File: config.mk
export PLATFORM = ihp-sg13g2
export DESIGN_NAME = qft3_prob_readout
export DESIGN_NICKNAME = d
export VERILOG_FILES = /design/src/rtl/qft3_prob_readout_pkg.sv /design/src/rtl/complex_mag_sq.sv /design/src/rtl/qft3_prob_readout.sv
export SDC_FILE = /design/constraint.sdc
export NUM_CORES = 2
export LEC_CHECK = 0
export BUFFER_PORTS_ARGS = -buffer_cell sg13g2_buf_2
export CAP_MARGIN = 5
export CORE_MARGIN = 18
export CORE_UTILIZATION = 35
export CTS_CLUSTER_SIZE = 6
export DETAILED_ROUTE_END_ITERATION = 8
export GPL_ROUTABILITY_DRIVEN = 0
export PLACE_DENSITY = 0.49
export SETUP_SLACK_MARGIN = 0.4
export SYNTH_ARGS = -nofsm -noshare
export SYNTH_HDL_FRONTEND = slang
export SYNTH_HIERARCHICAL = 1
export SYNTH_SLANG_ARGS = --single-unit
File: constraint.sdc
create_clock -name clk -period 6.6 [get_ports clk]
set_input_delay 0.66 -clock clk [delete_from_list [all_inputs] [get_ports clk]]
set_output_delay 0.66 -clock clk [all_outputs]
set_load 0.005 [all_outputs]
File: src/rtl/qft3_prob_readout_pkg.sv
// Shared widths and FSM encoding for the QFT probability readout block.
// TOTAL_WIDTH is the pipeline-wide amplitude width; defaulted here if the build does not set it.
`ifndef TOTAL_WIDTH
`define TOTAL_WIDTH 16
`endif

package qft3_prob_readout_pkg;
    localparam int TOTAL_W = `TOTAL_WIDTH;
    localparam int PROB_W  = 2 * TOTAL_W;
    localparam int SUM_W   = 2 * TOTAL_W + 3;
    localparam int IDX_W   = 3;
    localparam int N_BASIS = 8;

    typedef enum logic [1:0] {
        ST_IDLE   = 2'd0,
        ST_CALC   = 2'd1,
        ST_STREAM = 2'd2
    } state_t;
endpackage

File: src/rtl/complex_mag_sq.sv
// Combinational |z|^2 = re^2 + im^2 for signed W-bit components, unsigned PW-bit result.
module complex_mag_sq
    import qft3_prob_readout_pkg::*;
#(
    parameter int W  = TOTAL_W,
    parameter int PW = 2 * W
)(
    input  logic signed [W-1:0]  i_re,
    input  logic signed [W-1:0]  i_im,
    output logic        [PW-1:0] o_mag
);
    logic signed [2*W-1:0] w_re_ext;
    logic signed [2*W-1:0] w_im_ext;
    logic signed [2*W-1:0] w_re_sq;
    logic signed [2*W-1:0] w_im_sq;

    // Sign-extend before squaring so the product is computed at full precision.
    assign w_re_ext = {{W{i_re[W-1]}}, i_re};
    assign w_im_ext = {{W{i_im[W-1]}}, i_im};
    assign w_re_sq  = w_re_ext * w_re_ext;
    assign w_im_sq  = w_im_ext * w_im_ext;
    assign o_mag    = PW'($unsigned(w_re_sq)) + PW'($unsigned(w_im_sq));
endmodule

File: src/rtl/qft3_prob_readout.sv
// Captures an 8-amplitude state vector, computes per-basis probabilities with one shared
// squarer, tracks argmax/total power, then streams the probabilities out with backpressure.
module qft3_prob_readout
    import qft3_prob_readout_pkg::*;
#(
    parameter int W  = TOTAL_W,
    parameter int PW = 2 * W,
    parameter int SW = 2 * W + 3
)(
    input  logic                clk,
    input  logic                rst_n,
    input  logic                in_valid,
    output logic                in_ready,
    input  logic [8*W-1:0]      state_r,
    input  logic [8*W-1:0]      state_i,
    output logic                out_valid,
    input  logic                out_ready,
    output logic [IDX_W-1:0]    out_idx,
    output logic [PW-1:0]       out_prob,
    output logic                out_last,
    output logic                summary_valid,
    output logic [IDX_W-1:0]    argmax_idx,
    output logic [SW-1:0]       total_power,
    output logic                busy
);
    state_t                 r_state;
    state_t                 w_state_nxt;
    logic signed [W-1:0]    r_cap_re [N_BASIS];
    logic signed [W-1:0]    r_cap_im [N_BASIS];
    logic [PW-1:0]          r_prob   [N_BASIS];
    logic [IDX_W-1:0]       r_k;
    logic [IDX_W-1:0]       r_ptr;
    logic [IDX_W-1:0]       r_amax_work;
    logic [IDX_W-1:0]       r_argmax;
    logic [PW-1:0]          r_max;
    logic [PW-1:0]          r_out_prob;
    logic [SW-1:0]          r_sum;
    logic [SW-1:0]          r_total;
    logic                   r_in_ready;
    logic                   r_out_valid;
    logic                   r_summary_valid;
    logic                   r_busy;
    logic [PW-1:0]          w_mag;
    logic                   w_upd;
    logic                   w_calc_done;
    logic                   w_stream_done;

    complex_mag_sq #(.W(W), .PW(PW)) u_mag (
        .i_re  (r_cap_re[r_k]),
        .i_im  (r_cap_im[r_k]),
        .o_mag (w_mag)
    );

    // Strictly-greater compare keeps the lowest index on ties.
    assign w_upd         = (r_k == 3'd0) || (w_mag > r_max);
    assign w_calc_done   = (r_k == 3'd7);
    assign w_stream_done = r_out_valid && out_ready && (r_ptr == 3'd7);

    // State register.
    always_ff @(posedge clk or negedge rst_n) begin
        if (!rst_n) begin
            r_state <= ST_IDLE;
        end else begin
            r_state <= w_state_nxt;
        end
    end

    // Next-state decode: IDLE -> CALC -> STREAM -> IDLE.
    always_comb begin
        w_state_nxt = r_state;
        case (r_state)
            ST_IDLE: begin
                if (in_valid) w_state_nxt = ST_CALC;
                else          w_state_nxt = ST_IDLE;
            end
            ST_CALC: begin
                if (w_calc_done) w_state_nxt = ST_STREAM;
                else             w_state_nxt = ST_CALC;
            end
            ST_STREAM: begin
                if (w_stream_done) w_state_nxt = ST_IDLE;
                else               w_state_nxt = ST_STREAM;
            end
            default: w_state_nxt = ST_IDLE;
        endcase
    end

    // Datapath: capture, per-index magnitude accumulation, and registered stream outputs.
    always_ff @(posedge clk or negedge rst_n) begin
        if (!rst_n) begin
            for (int k = 0; k < N_BASIS; k++) begin
                r_cap_re[k] <= '0;
                r_cap_im[k] <= '0;
                r_prob[k]   <= '0;
            end
            r_k             <= 3'd0;
            r_ptr           <= 3'd0;
            r_amax_work     <= 3'd0;
            r_argmax        <= 3'd0;
            r_max           <= '0;
            r_out_prob      <= '0;
            r_sum           <= '0;
            r_total         <= '0;
            r_in_ready      <= 1'b1;
            r_out_valid     <= 1'b0;
            r_summary_valid <= 1'b0;
            r_busy          <= 1'b0;
        end else begin
            r_summary_valid <= 1'b0;
            case (r_state)
                ST_IDLE: begin
                    if (in_valid) begin
                        for (int k = 0; k < N_BASIS; k++) begin
                            r_cap_re[k] <= $signed(state_r[k*W +: W]);
                            r_cap_im[k] <= $signed(state_i[k*W +: W]);
                        end
                        r_k        <= 3'd0;
                        r_sum      <= '0;
                        r_in_ready <= 1'b0;
                        r_busy     <= 1'b1;
                    end
                end
                ST_CALC: begin
                    r_prob[r_k] <= w_mag;
                    r_sum       <= r_sum + SW'(w_mag);
                    r_k         <= r_k + 3'd1;
                    if (w_upd) begin
                        r_max       <= w_mag;
                        r_amax_work <= r_k;
                    end
                    // Last index: publish summary and present beat 0 (prob[0] was stored at k=0).
                    if (w_calc_done) begin
                        r_argmax        <= w_upd ? r_k : r_amax_work;
                        r_total         <= r_sum + SW'(w_mag);
                        r_summary_valid <= 1'b1;
                        r_out_valid     <= 1'b1;
                        r_ptr           <= 3'd0;
                        r_out_prob      <= r_prob[0];
                    end
                end
                ST_STREAM: begin
                    if (r_out_valid && out_ready) begin
                        if (r_ptr == 3'd7) begin
                            r_out_valid <= 1'b0;
                            r_out_prob  <= '0;
                            r_ptr       <= 3'd0;
                            r_in_ready  <= 1'b1;
                            r_busy      <= 1'b0;
                        end else begin
                            r_ptr      <= r_ptr + 3'd1;
                            r_out_prob <= r_prob[r_ptr + 3'd1];
                        end
                    end
                end
                default: begin
                    r_out_valid <= 1'b0;
                    r_in_ready  <= 1'b1;
                    r_busy      <= 1'b0;
                end
            endcase
        end
    end

    assign in_ready      = r_in_ready;
    assign out_valid     = r_out_valid;
    assign out_idx       = r_ptr;
    assign out_prob      = r_out_prob;
    assign out_last      = r_out_valid && (r_ptr == 3'd7);
    assign summary_valid = r_summary_valid;
    assign argmax_idx    = r_argmax;
    assign total_power   = r_total;
    assign busy          = r_busy;
endmodule
# Word level (Yosys, flattened, before mapping)
# Cells that the tools add are included.
# totals
reg_bits,664
inputBits,260
output_inout_bits,78
wordCells,116
# classes
addsub,4
mul,2
magnitude_cmp,4
n_eq_ne,8
muxes,41
n_bitwise,4
reduce_logical,16
# op_table
operator,count
$bwmux 256,1
$mux 32,6
$bmux 16 s3,2
$bmux 32 s3,1
$demux 32 s3,1
$pmux 35 s2,1
$mul 16x16->32,2
$mux 16,4
$pmux 32 s2,1
$add 35x32->35,1
$mux 35,1
$add 32x32->32,1
$gt 32x32->1,1
$mux 3,5
$pmux 3 s2,2
$mux 1,10
$pmux 1 s3,3
$ge 4x4->1 const B,2
$ne 2x2->1 const B,4
$not 3->4,2
$reduce_and 2->1,4
$reduce_and 4->1,2
$add 3x1->3 const B,2
$eq 3x3->1 const B,2
other kinds (12),18

# Logic depth before layout (Yosys ltp)
# logic_depth
depth_word,9
mapped_depth,60
depth_no_buf,41

# Cells and area by module
# The synthesis kept the hierarchy.
# by_module_without_submodules
module,n_inst,cells_per_inst,area_each_um2,seq_area_each_um2
qft3_prob_readout,1,2671,58179.0,32528.6
complex_mag_sq,1,5338,56393.0,0.0

# Worst setup path before layout
# Ideal clock, no wire load.
# synth_path
kind,register to register
from,reg r_k[0]
to,reg r_max[12]
setup_time_ps,122
arrival_ps,6519
setup_slack_ps,-42
path_stages_with_launch,52
n_path_buf,15
synth_period_minus_slack_ps,6642
path_cell_list,dfrbpq_1 buf_1 buf_1 buf_1 mux4_1 mux2_1 buf_8 buf_16 buf_8 nand2_1 xnor2_1 nor2_1 a221oi_1 xor2_1 xor2_1 xnor2_1 xnor2_1 xnor2_1 (+16 left out) buf_4 o21ai_1 a21oi_2 o21ai_1 nand2_2 a21oi_2 xnor2_1 buf_1 xnor2_1 nand4_1 nor4_1 and4_1 a22oi_1 buf_2 o21ai_1 buf_2 buf_4 mux2_1
# synth_between
elab_chain_len,9
# synth_rtl
element,line_no,text
from (decl),qft3_prob_readout.sv:31,logic [IDX_W-1:0] r_k;
from (signal assigned),qft3_prob_readout.sv:126,r_k <= r_k + 3'd1;
$not 3->4 (not written as such) *,"qft3_prob_readout.sv:49, qft3_prob_readout.sv:50",
$bmux 16 s3 (on tied branches),"qft3_prob_readout.sv:49, qft3_prob_readout.sv:50",
$mux 16 (on tied branches) (2 in series),"qft3_prob_readout.sv:49, qft3_prob_readout.sv:50",
$mul 16x16->32 (on tied branches),"complex_mag_sq.sv:20, complex_mag_sq.sv:21",
$add 32x32->32 *,complex_mag_sq.sv:22,assign o_mag = PW'($unsigned(w_re_sq)) + PW'($unsigned(w_im_sq));
net w_mag[30],qft3_prob_readout.sv:43,logic [PW-1:0] w_mag;
$gt 32x32->1 *,qft3_prob_readout.sv:55,assign w_upd = (r_k == 3'd0) || (w_mag > r_max);
$logic_or 1x1->1 *,qft3_prob_readout.sv:55,
$reduce_and 2->1 (no line) *,-,
to (signal assigned),qft3_prob_readout.sv:128,r_max <= w_mag;
to (decl),qft3_prob_readout.sv:35,logic [PW-1:0] r_max;
# The timed path passes the listed nets; every way through them passes the cells marked *. The select of a mux whose other input is x is not followed.
# A chain may end at the register's enable or synchronous reset.

# Worst setup path after layout
# Ends and elaborated chain as after synthesis.

==> results_dict.tcl <==
set metrics [dict create \
    cts_made_buffers 128 \
    synth-seq-area-share_pct 28.4 \
    syn_inst 8009 \
    clk_pin_slew_ns 0.02 \
    ys_seq_elements 664 \
    grt_usage_pct 10.5 \
    port_buffers 337 \
    hpwl_mm 263 \
    post_drt_wl_per_cell_um 30.7 \
    finalCritPeriodShare_pct 102 \
    initial_core_util_pct 35.1 \
    maxCapViolCount 0 \
    slew_headroom_pct 59.0 \
    setup_viol 57 \
    ys_warn_count 4 \
    root_buffer "buf_16" \
    hold_path_class "flop to flop" \
    rsz0062_at_grt "yes" \
    synth_flop_cell "dfrbpq_1" \
    via_count 64000 \
    worst_clock_skew_ns 0.0320 \
    die_area_sq_mm 0.370 \
    grt_pass1_wl_mm 462 \
    row_count 151 \
    instances_no_fill 10200 \
    dp.cells 9827 \
    h-tree-depth 4 \
    top_level_ports 338 \
    nFillCells 20500 \
    violations "fanout limit, setup timing" \
    drtAntennaViolNets 0 \
    yosysMostFrequentCell "xnor2_1" \
    drive_above_1_share_pct 12.0 \
    worst_pin_slew_ns 1.03 \
    dr.pass1.iters 5 \
    synth_nets 8269 \
    status "finished, violations left" \
    first_global_vias 63700 \
    cp.required_ns 6.87 \
    yosysUniqueCellTypes 43 \
    path_common_cell "xnor2_1" \
    core_region_area_sq_mm 0.326 \
    wirelength_mm 314 \
    drv_slew 0 \
    cp-start-kind "flop" \
    fin_nets 10500 \
    worstSetupEndpointType "flop" \
    drc_errors 0 \
    yosysTopAreaCell "dfrbpq_1" \
    synth.area.top_cells "dfrbpq_1 (28%), xnor2_1 (11%), mux2_1 (10%)" \
    regArea_sq_mm 0.0325 \
    insertion_delay_ns 0.40 \
    hold_viol 0 \
    cts_tree "built" \
    clock_sinks 664 \
    yosys.area.top_type_share_pct 28.4 \
    ys_top_cells_by_count "xnor2_1 (831), o21ai_1 (793), nand2_1 (768)" \
    max_stage_delay_ns 0.23 \
    routed_via_density 6.26 \
    holdWs_ns 0.276 \
    die_w_um 608 \
    dr_wl_metal4_mm 14.4 \
    antenna_cells 0 \
    min_period_ns 6.74 \
    cp_slowest_cell "dfrbpq_2" \
    grt_antenna_before_repair 2 \
    syn_avg_cell_area_sq_um 14.3 \
    fin_util_pct 42.3 \
    num_tap_cells 0 \
    worstSetupPathType "flop to flop" \
    drv_fanout 1 \
    overflow 0 \
    grt_max_degree 17 \
    synth_area_sq_mm 0.115 \
    die_y_um 608 \
    worst_slack_ns -0.144 \
    drt_iter0_drc 3593 \
    clockBufferDepth 3 \
    finalSetupTns_ns -4.16 \
    multi_input_area_sq_mm 0.0720 \
    wl_metal3_mm 144 \
    fmax_mhz 148 \
    worstPathMaxFanout 8 \
    crit_arrival_ns 7.02 \
    drt-metal2-wl_mm 155 \
    syn2layout_area_growth_pct 20.4 \
]
-- per-layer routing --
metal	vias to the layer above	global-route usage (%)	share of wire, %
Metal5	-	0	0.046
Metal4	14	0.406	4.6
Metal3	1752	17.8	46
Metal2	29800	24.5	49
Metal1	32400	-	-
-- layout make-up --
class | instances | share of cell area, %
Inverter | 142 | 0.572
Clock inverter | 1 | 0.00526
Clock buffer | 129 | 4.24
Sequential cell | 664 | 23.6
Timing Repair Buffer | 3028 | 19.4
Multi-Input combinational cell | 6250 | 52.2
-- cells by family after synthesis --
group           count (synthesis)  share of synthesized area (%)
simple gates                 2542                           19.0
compound gates               1854                           16.3
xor+xnor                     1130                           14.3
buf+inv                      1095                           9.13
mux                           724                           12.8
flops                         664                           28.4
-- state kept, by name (all words and copies together), names as in the netlist, 2 cells and up --
| name | cells |
|---|---|
| out_idx | 3 |
| r_max | 32 |
| total_power | 35 |
| out_prob | 32 |
| r_amax_work | 3 |
| r_k | 3 |
| r_cap_re | 128 |
| r_cap_im | 128 |
| r_sum | 35 |
| r_state | 2 |
| r_prob | 256 |
| argmax_idx | 3 |
-- worst max-delay path, delay by kind of cell, from the launching register on --
family	cells	cell delay (ns)
AO/OA/AOI/OAI	12	1.50
XOR/XNOR	9	1.23
buffers and inverters	19	1.90
flip-flops	1	0.23
multiplexers	3	0.50
AND/OR/NAND/NOR	9	1.25
-- repair_timing --
item / 4_1_cts / 5_1_grt
pin swaps: 169 / 149
gates cloned: 0 / 0
setup buffers: 159 / 98
setup endpoints to repair: 73 / 134
hold buffers: 0 / 0
gates resized for setup: 144 / 97
-- worst paths after layout --
check / cells after the start / endpoint / start / slack (ns)
worst max-delay path: 52 / r_max[12] / r_k[0] / -0.14
worst min-delay path: 2 / total_power[7] / total_power[7] / 0.28
worst max register to register: 52 / r_max[12] / r_k[0] / -0.14
worst min register to register: 2 / total_power[7] / total_power[7] / 0.28
max in group asynchronous: 7 / r_prob[254] / rst_n / 4.49
min in group asynchronous: 1 / r_cap_re[96] / rst_n / 0.59
-- metrics by stage --
step	worst slack [ns]	cell area, sq um
after floorplan	0.402	115000
after global placement	-0.361	129000
after detailed placement	-0.395	129000
after CTS	0.0232	137000
after global routing	-0.573	138000
final	-0.144	138000
-- cells in the final DEF (no fill, tap or decap), types with 215 or more instances in the layout --
master	Yosys	layout
buf_1	588	2081
xnor2_1	831	831
o21ai_1	793	793
nand2_1	768	747
buf_2	168	716
dfrbpq_1	664	662
mux2_1	645	640
nor2_1	579	568
a21oi_1	517	493
xor2_1	299	299
and2_1	218	215
Power is not shown: default switching activity piles up to over one toggle a cycle in this logic, so the estimate is an artifact.
